==> src/rtl/mips_multicycle_control_if.sv <==
// Datapath control bundle between the multicycle control FSM
// (master) and the MIPS datapath (slave).
interface mips_multicycle_control_if;
  logic [5:0] opcode;
  logic       mem_ready;
  logic       pc_write;
  logic       pc_write_cond;
  logic       i_or_d;
  logic       mem_read;
  logic       mem_write;
  logic       ir_write;
  logic       mem_to_reg;
  logic       reg_dst;
  logic       reg_write;
  logic       ula_src_a;
  logic [1:0] ula_src_b;
  logic [1:0] pc_source;
  logic [1:0] ula_operation;

  modport master (
    input  opcode, mem_ready,
    output pc_write, pc_write_cond, i_or_d,
    output mem_read, mem_write, ir_write,
    output mem_to_reg, reg_dst, reg_write,
    output ula_src_a, ula_src_b, pc_source,
    output ula_operation
  );

  modport slave (
    output opcode, mem_ready,
    input  pc_write, pc_write_cond, i_or_d,
    input  mem_read, mem_write, ir_write,
    input  mem_to_reg, reg_dst, reg_write,
    input  ula_src_a, ula_src_b, pc_source,
    input  ula_operation
  );
endinterface

==> src/rtl/mips_multicycle_control.sv <==
// Main control FSM of the multicycle MIPS datapath with a
// memory-ready stall handshake and a retired-instruction counter.
module mips_multicycle_control #(
  parameter int CNT_W = 16
) (
  input  logic             clock,
  input  logic             reset_n,
  mips_multicycle_control_if.master bus,
  output logic             illegal_op,
  output logic [3:0]       state,
  output logic [CNT_W-1:0] retired
);

  typedef enum logic [3:0] {
    S_IDLE      = 4'd0,
    S_FETCH     = 4'd1,
    S_DECODE    = 4'd2,
    S_MEM_ADDR  = 4'd3,
    S_MEM_READ  = 4'd4,
    S_MEM_WB    = 4'd5,
    S_MEM_WRITE = 4'd6,
    S_EXECUTE   = 4'd7,
    S_R_WB      = 4'd8,
    S_BRANCH    = 4'd9,
    S_JUMP      = 4'd10,
    S_ADDI_EXEC = 4'd11,
    S_ADDI_WB   = 4'd12
  } state_t;

  state_t state_q;
  state_t state_d;
  logic   retire;

  logic is_r, is_lw, is_sw;
  logic is_beq, is_j, is_addi;

  assign is_r    = bus.opcode == 6'b000000;
  assign is_lw   = bus.opcode == 6'b100011;
  assign is_sw   = bus.opcode == 6'b101011;
  assign is_beq  = bus.opcode == 6'b000100;
  assign is_j    = bus.opcode == 6'b000010;
  assign is_addi = bus.opcode == 6'b001000;

  assign state = state_q;

  always_ff @(posedge clock or negedge reset_n) begin
    if (!reset_n) state_q <= S_IDLE;
    else          state_q <= state_d;
  end

  always_ff @(posedge clock or negedge reset_n) begin
    if (!reset_n)    retired <= '0;
    else if (retire) retired <= retired + CNT_W'(1);
  end

  always_comb begin
    state_d           = state_q;
    retire            = 1'b0;
    illegal_op        = 1'b0;
    bus.pc_write      = 1'b0;
    bus.pc_write_cond = 1'b0;
    bus.i_or_d        = 1'b0;
    bus.mem_read      = 1'b0;
    bus.mem_write     = 1'b0;
    bus.ir_write      = 1'b0;
    bus.mem_to_reg    = 1'b0;
    bus.reg_dst       = 1'b0;
    bus.reg_write     = 1'b0;
    bus.ula_src_a     = 1'b0;
    bus.ula_src_b     = 2'b00;
    bus.pc_source     = 2'b00;
    bus.ula_operation = 2'b00;
    unique case (state_q)
      S_IDLE: state_d = S_FETCH;
      S_FETCH: begin
        bus.mem_read  = 1'b1;
        bus.ula_src_b = 2'b01;
        bus.ir_write  = bus.mem_ready;
        bus.pc_write  = bus.mem_ready;
        if (bus.mem_ready) state_d = S_DECODE;
      end
      S_DECODE: begin
        bus.ula_src_b = 2'b11;
        unique case (1'b1)
          is_lw, is_sw: state_d = S_MEM_ADDR;
          is_r:         state_d = S_EXECUTE;
          is_beq:       state_d = S_BRANCH;
          is_j:         state_d = S_JUMP;
          is_addi:      state_d = S_ADDI_EXEC;
          default: begin
            illegal_op = 1'b1;
            state_d    = S_FETCH;
          end
        endcase
      end
      S_MEM_ADDR: begin
        bus.ula_src_a = 1'b1;
        bus.ula_src_b = 2'b10;
        state_d = is_sw ? S_MEM_WRITE : S_MEM_READ;
      end
      S_MEM_READ: begin
        bus.mem_read = 1'b1;
        bus.i_or_d   = 1'b1;
        if (bus.mem_ready) state_d = S_MEM_WB;
      end
      S_MEM_WB: begin
        bus.reg_write  = 1'b1;
        bus.mem_to_reg = 1'b1;
        retire         = 1'b1;
        state_d        = S_FETCH;
      end
      S_MEM_WRITE: begin
        bus.mem_write = 1'b1;
        bus.i_or_d    = 1'b1;
        if (bus.mem_ready) begin
          retire  = 1'b1;
          state_d = S_FETCH;
        end
      end
      S_EXECUTE: begin
        bus.ula_src_a     = 1'b1;
        bus.ula_operation = 2'b10;
        state_d           = S_R_WB;
      end
      S_R_WB: begin
        bus.reg_write = 1'b1;
        bus.reg_dst   = 1'b1;
        retire        = 1'b1;
        state_d       = S_FETCH;
      end
      S_BRANCH: begin
        bus.ula_src_a     = 1'b1;
        bus.ula_operation = 2'b01;
        bus.pc_write_cond = 1'b1;
        bus.pc_source     = 2'b01;
        retire            = 1'b1;
        state_d           = S_FETCH;
      end
      S_JUMP: begin
        bus.pc_write  = 1'b1;
        bus.pc_source = 2'b10;
        retire        = 1'b1;
        state_d       = S_FETCH;
      end
      S_ADDI_EXEC: begin
        bus.ula_src_a = 1'b1;
        bus.ula_src_b = 2'b10;
        state_d       = S_ADDI_WB;
      end
      S_ADDI_WB: begin
        bus.reg_write = 1'b1;
        retire        = 1'b1;
        state_d       = S_FETCH;
      end
      default: state_d = S_IDLE;
    endcase
  end

endmodule
==> src/flat_wrapper.sv <==
// flat-port wrapper written by rule: the top's interface ports become plain ports
module mips_multicycle_control_flat 
#(
  parameter int CNT_W = 16
)
  (clock, reset_n, illegal_op, state, retired, bus_opcode, bus_mem_ready, bus_pc_write, bus_pc_write_cond, bus_i_or_d, bus_mem_read, bus_mem_write, bus_ir_write, bus_mem_to_reg, bus_reg_dst, bus_reg_write, bus_ula_src_a, bus_ula_src_b, bus_pc_source, bus_ula_operation);
  mips_multicycle_control_if bus_i ();
  input  logic clock;
  input  logic reset_n;
  output logic illegal_op;
  output logic [3:0] state;
  output logic [CNT_W-1:0] retired;
  input wire logic [$bits(bus_i.opcode)-1:0] bus_opcode;
  input wire logic [$bits(bus_i.mem_ready)-1:0] bus_mem_ready;
  output wire logic [$bits(bus_i.pc_write)-1:0] bus_pc_write;
  output wire logic [$bits(bus_i.pc_write_cond)-1:0] bus_pc_write_cond;
  output wire logic [$bits(bus_i.i_or_d)-1:0] bus_i_or_d;
  output wire logic [$bits(bus_i.mem_read)-1:0] bus_mem_read;
  output wire logic [$bits(bus_i.mem_write)-1:0] bus_mem_write;
  output wire logic [$bits(bus_i.ir_write)-1:0] bus_ir_write;
  output wire logic [$bits(bus_i.mem_to_reg)-1:0] bus_mem_to_reg;
  output wire logic [$bits(bus_i.reg_dst)-1:0] bus_reg_dst;
  output wire logic [$bits(bus_i.reg_write)-1:0] bus_reg_write;
  output wire logic [$bits(bus_i.ula_src_a)-1:0] bus_ula_src_a;
  output wire logic [$bits(bus_i.ula_src_b)-1:0] bus_ula_src_b;
  output wire logic [$bits(bus_i.pc_source)-1:0] bus_pc_source;
  output wire logic [$bits(bus_i.ula_operation)-1:0] bus_ula_operation;
  assign bus_i.opcode = bus_opcode;
  assign bus_i.mem_ready = bus_mem_ready;
  assign bus_pc_write = bus_i.pc_write;
  assign bus_pc_write_cond = bus_i.pc_write_cond;
  assign bus_i_or_d = bus_i.i_or_d;
  assign bus_mem_read = bus_i.mem_read;
  assign bus_mem_write = bus_i.mem_write;
  assign bus_ir_write = bus_i.ir_write;
  assign bus_mem_to_reg = bus_i.mem_to_reg;
  assign bus_reg_dst = bus_i.reg_dst;
  assign bus_reg_write = bus_i.reg_write;
  assign bus_ula_src_a = bus_i.ula_src_a;
  assign bus_ula_src_b = bus_i.ula_src_b;
  assign bus_pc_source = bus_i.pc_source;
  assign bus_ula_operation = bus_i.ula_operation;
  mips_multicycle_control #(.CNT_W(CNT_W)) u_core (.clock(clock), .reset_n(reset_n), .bus(bus_i), .illegal_op(illegal_op), .state(state), .retired(retired));
endmodule
==> config.mk <==
export PLATFORM = ihp-sg13g2
export DESIGN_NAME = mips_multicycle_control_flat
export DESIGN_NICKNAME = d
export VERILOG_FILES = /design/src/rtl/mips_multicycle_control_if.sv /design/src/rtl/mips_multicycle_control.sv /design/src/flat_wrapper.sv
export SDC_FILE = /design/constraint.sdc
export NUM_CORES = 1
export LEC_CHECK = 0
export ABC_AREA = 1
export BUFFER_PORTS_ARGS = -buffer_cell sg13g2_buf_2
export CAP_MARGIN = 20
export CORE_UTILIZATION = 46
export CTS_CLUSTER_SIZE = 7
export DETAILED_ROUTE_END_ITERATION = 6
export GPL_TIMING_DRIVEN = 0
export PLACE_DENSITY = 0.77
export SYNTH_ARGS = -nofsm -noshare
export SYNTH_HDL_FRONTEND = slang
export SYNTH_SLANG_ARGS = --single-unit
==> constraint.sdc <==
create_clock -name clock -period 1.2 [get_ports clock]
set_input_delay 0.24 -clock clock [delete_from_list [all_inputs] [get_ports clock]]
set_output_delay 0.24 -clock clock [all_outputs]
set_load 0.005 [all_outputs]
[Yosys cells after proc, flatten, opt, wreduce, memory -nomap -nowiden]
Cells that the tools add are included.
Word-level totals
  bits in registers: 20
  bits of input ports: 9
  output and inout port bits: 37
  logic and storage cells: 58
Cells by class
  add/sub/neg operators: 1
  equality and inequality tests: 20
  muxes and demuxes: 23
  reduce and logical (&&, ||, !) cells: 12
Operator list (number)
  4-bit one-hot mux with 8 select lines: 1
  4-bit equality test (second input constant): 5
  4-bit one-hot mux with 5 select lines: 1
  16-bit by 1-bit adder with 16-bit output (second input constant): 1
  4-bit by 3-bit equality test with 1-bit output (second input constant): 4
  6-bit equality test (second input constant): 2
  1-bit two-way mux: 12
  4-bit two-way mux: 3
  6-bit OR reduction: 2
  4-bit by 2-bit equality test with 1-bit output (second input constant): 2
  2-bit one-hot mux with 2 select lines: 2
  2-bit OR reduction: 4
  6-bit by 2-bit equality test with 1-bit output (second input constant): 1
  6-bit by 3-bit equality test with 1-bit output (second input constant): 1
  6-bit by 4-bit equality test with 1-bit output (second input constant): 1
  6-bit zero test: 1
  2-bit != test (second input constant): 3
  2-bit one-hot mux with 3 select lines: 1
  5-bit OR reduction: 1
  4-bit by 1-bit equality test with 1-bit output (second input constant): 1
  4-bit zero test: 1
  1-bit one-hot mux with 2 select lines: 2
  4-bit OR reduction: 1
  3-bit AND reduction: 1
  other kinds (2): 2

[Longest topological paths before layout]
  depth in word-level cells: 4
  depth in mapped cells: 10
  gate-level depth less buffers: 10

[Worst setup path after synthesis]
Ideal clock, no wire load.
  kind: reg2reg
  from: register u_core.state_q[3], in the netlist u_core.state[3]
  to: register u_core.retired[14]
  setup time: 0.123 ns
  arrival: 1.131 ns
  required time: 1.077 ns
  slack: -0.054 ns
  stages on the path, launching flop included: 9
  path buffers: 0
  clock period less this slack: 1.254 ns
  path through: dfrbpq_1 -> nand2_2 -> nor2_2 -> nor2_1 -> nand3_1 -> nand3_1 -> nor3_2 -> nand3_1 -> xnor2_1
On the way
  cells in the longest elaborated chain, start to end: 3
  elaborated cells on any way between the ends: 8
  those cells by class: eq/ne: 6; mux: 1; reduce/logical: 1
Ends and longest elaborated chain
  start, declared: RTL line mips_multicycle_control.sv:30  | state_t state_q;
  start signal, assigned: RTL line mips_multicycle_control.sv:48  | else state_q <= state_d;
  4-bit by 3-bit equality test with 1-bit output or 4-bit equality test (tied branches): RTL line mips_multicycle_control.sv:73  | unique case (state_q)
  5-bit OR reduction (no line)
  1-bit one-hot mux with 2 select lines *: RTL line mips_multicycle_control.sv:73
  end signal, assigned: RTL line mips_multicycle_control.sv:53  | else if (retire) retired <= retired + CNT_W'(1);
  end, declared: RTL line mips_multicycle_control.sv:11  | output logic [CNT_W-1:0] retired
Every way passes the cells marked *; elsewhere a longest branch is shown, timed or not.
A chain may end at the register's enable or synchronous reset.

[Worst setup path in the final report]
  from: register u_core.state_q[0], in the netlist u_core.state[0]
  to: register u_core.retired[14]
The elaborated chain is that of the path after synthesis.

==> parameters.txt <==
Parameter                              Value

Run status
  Result of the run    complete, but fails checks
  Violations in the final reports    setup timing

Floorplanning
  Chip height    103 um
  Number of tapcells    0
  Number of rows in the core area    17
  Die span in x    103 um
  Initial standard-cell utilization of the core    48.9%
  Area of the core    4320 um2
  Total die area    roughly 11,000 um2
  I/O pin cnt    46

Timing
  Final Worst Setup Slack    -0.104 ns
  Final count of hold timing violations    0
  Least-Margin Pin Slew    0.235 ns
  Post-route fraction of the period consumed by the critical path    109%
  Final sum of negative setup slack    -0.732 ns
  Worst Skew    0.0101 ns
  Clock period minus worst slack    about 1.3 ns
  Maximum operating frequency    767 MHz
  Setup violation total in the final timing report    14
  Final Slew Violations    0
  RSZ-0062 raised after global routing    true
  Pins over their fanout limit    0
  Relative slew slack    between 90% and 100%

CTS
  Skew-Pair Late Insertion Delay    ~0.19 ns
  Post-CTS clock slew at the launch and capture registers of the worst setup and hold paths    0.06 ns
  Total clock sinks    20
  CTS Buffer Depth    2
  Inserted Clock Buffers    5
  Clock tree from TritonCTS    built
  Number of H-tree branching levels    2
  Root cell of the clock tree    sg13g2_buf_2

Layout
  Utilization after layout    around 73%
  Multi-input gate area in the final layout    about 1100 um2
  Post-synthesis to final-layout area growth    48.5%
  Number of nets at the end of the flow    262
  Fill count    between 150 and 200
  Design area    about 3100 um2
  Share of post-route cells with drive strength above 1    a little over 40%
  Number of antenna repair diodes    0
  Sequential Area    roughly 990 um2

Global routing
  Vias in the first global route    between 1,000 and 1,500
  Initial antenna violation count    0
  Global-route wire length before repair    ~8100 um
  Maximum number of pins on one net before global-route repair    9
  Global-route usage over all layers    6.95%
  Global route total overflow    0

Power
  Leakage    about 99 nW
  Worst voltage drop across the vdd grid    ~0.011 V
  Post-layout power    around 0.0029 W
  Total power per unit cell area    between 900 and 1000 nW/um2

Routing
  WL final    slightly below 6000 um
  Count of TritonRoute iterations in the first routing pass    4
  Via count of the routed design    1,394
  Routed length on Metal4    between 400 and 500 um
  Number of routed nets with antenna violations    0
  DRT iter0 DRCs    between 100 and 150
  Remaining routing DRC violations    0
  Routed wirelength normalized by instance count    around 23 um
  Metal2 Wirelength    roughly 3400 um
  Metal3 routed WL    1890 um
  Top Metal Used    Metal5
  Routed vias/inst    5.49

Hold path
  Class of the tightest hold or removal check    flip-flop to flip-flop
  Worst min-delay path startpoint    u_core.retired[15]

Synth
  Number of standard cells after synthesis    150
  Distinct cells, synth    25
  Sequential area share after synthesis    46.4%
  Number of nets produced by synthesis    159
  Library cell occupying the most area in the post-synthesis netlist    sg13g2_dfrbpq_1
  Avg Synthesized Cell Area    14.1 um2
  Seq cells post-synth    20
  Top-area cell type share of the netlist area    a little under half
  Total of warnings raised by yosys    1
  Netlist area before placement    2110 um2
  Leading cell types by total area after synthesis    sg13g2_dfrbpq_1, sg13g2_nor2_1, sg13g2_inv_1, sg13g2_xnor2_1, sg13g2_nand2_1

Setup path
  Startpoint types    flip-flop
  Element type at the critical path end    flip-flop
  Most used cell along the critical path    sg13g2_nand3_1
  Worst Path Required    1.27 ns
  Launching element of the worst setup path    u_core.state[0]
  Crit path cell chain    buf_8, nand2_2, nor2_2, nor2_2, nand3_1, nand3_1, nor3_2, nand3_1, xnor2_1
  Largest stage delay, worst path    0.20 ns
  Source of the worst register-to-register timing path    u_core.state[0]
  Critical Path Slowest Stage Cell    sg13g2_dfrbpq_2
  CP max FO    4
  Type of the setup path with the least slack    flip-flop to flip-flop
  Arrival time worst endpoint    1.38 ns

Placed design
  Final weighted congestion in routability-driven placement    approximately 0.56
  Pre-CTS setup slack    -0.396 ns
  Port Buf Inserts    between 40 and 50
  HPWL after detailed placement    around 3700 um
  Post-place instance area    roughly 2600 um2

Run
  Max Cap Violations    0
## worst max-delay path, delay by kind of cell (launching register included)
kind                      cells  cell delay (ns)
DFF                           1             0.20
and+or+nand+nor               7             0.80
buffers and inverters         1             0.08
xor gates and xnor gates      1             0.11
## kinds of logic after synthesis
group           Yosys count  share of synthesized area, %
compound gates           13                          5.67
flops                    20                          46.4
xor+xnor                 11                          7.56
buf+inv                  28                          7.73
simple gates             78                          32.6
## placed cells by master, fill, tap and decap left out, types with 2 or more instances in the layout
master           Yosys  final
sg13g2_o21ai_1       6      6
sg13g2_a21oi_1       6      5
sg13g2_nor4_1        4      3
sg13g2_nor2_1       21     16
sg13g2_nor3_2        2      6
sg13g2_nand2_1      15      9
sg13g2_nor3_1        8      4
sg13g2_buf_8         0      2
sg13g2_dfrbpq_1     20     13
sg13g2_inv_2         1      6
sg13g2_nor2_2        4      9
sg13g2_inv_1        24     18
sg13g2_nand3_1       8      8
sg13g2_xnor2_1       8      8
sg13g2_nand2b_1      3      2
sg13g2_buf_2         0     57
sg13g2_buf_1         2     46
sg13g2_nand2_2       4     10
sg13g2_nor2b_1       3      3
sg13g2_dfrbpq_2      0      7
sg13g2_xor2_1        3      3
sg13g2_nand4_1       2      2
## state kept, by name (all words and copies together) (netlist names)
register,flops
u_core.state,4
u_core.retired,16
## final timing paths
path                                 endpoint  slack, ns  cells past startpoint
min reg2reg                u_core.retired[15]       0.30                      1
max reg2reg                u_core.retired[14]      -0.10                      9
min                        u_core.retired[15]       0.30                      1
min in group asynchronous   u_core.retired[6]       0.39                      2
max                        u_core.retired[14]      -0.10                      9
max in group asynchronous     u_core.state[0]       0.50                      3
## cells in the mapped netlist
cell	n
sg13g2_inv_4	1
sg13g2_nor2b_1	3
sg13g2_nand4_1	2
sg13g2_dfrbpq_1	20
sg13g2_nor4_1	4
sg13g2_buf_1	2
sg13g2_xor2_1	3
sg13g2_or3_1	1
sg13g2_nand2_2	4
sg13g2_o21ai_1	6
sg13g2_a21oi_1	6
sg13g2_nor3_1	8
sg13g2_nand3_1	8
sg13g2_a22oi_1	1
sg13g2_nor2_2	4
sg13g2_nor3_2	2
sg13g2_xnor2_1	8
sg13g2_nand2_1	15
sg13g2_nand3b_1	1
sg13g2_nand2b_1	3
sg13g2_inv_1	24
sg13g2_inv_2	1
sg13g2_and2_1	1
sg13g2_or2_1	1
sg13g2_nor2_1	21
## area by class of cell
| cell class | instances | area share (%) |
|---|---|---|
| clock buffers | 8 | 2.14 |
| flip-flops and latches | 20 | 31.7 |
| plain buffers | 2 | 0.463 |
| multi-input cells | 102 | 33.8 |
| repair buffers | 96 | 26.5 |
| inverters | 26 | 5.44 |
## through the flow
stage                     hold WS, ns  std cells
after CTS                       0.294        244
after global routing            0.323        254
final                           0.303        254
after detailed placement        0.281        199
after global placement          0.270        195
after floorplan                 0.268        150
## layer usage
layer,GRT usage (%),vias up
Metal5,0,-
Metal4,0.371,3
Metal2,20.5,605
Metal3,8.66,87
Metal1,-,699
## power breakdown
| group | total (W) | switching [W] | internal, W |
|---|---|---|---|
| logic | 0.00139 | 0.000731 | 0.000663 |
| registers | 0.00126 | 0.000116 | 0.00114 |
| clock network | 0.000252 | 0.000142 | 0.000111 |
| total | 0.00291 | 0.000989 | 0.00192 |
## what timing repair did
action | CTS | global route
gates cloned | 0 | 0
pin swaps | 13 | 17
setup endpoints to repair | 22 | 24
gates resized for setup | 16 | 22
hold buffers | 0 | 0
setup buffers | 38 | 18
Note: power is estimated with default switching activity, not from simulation.
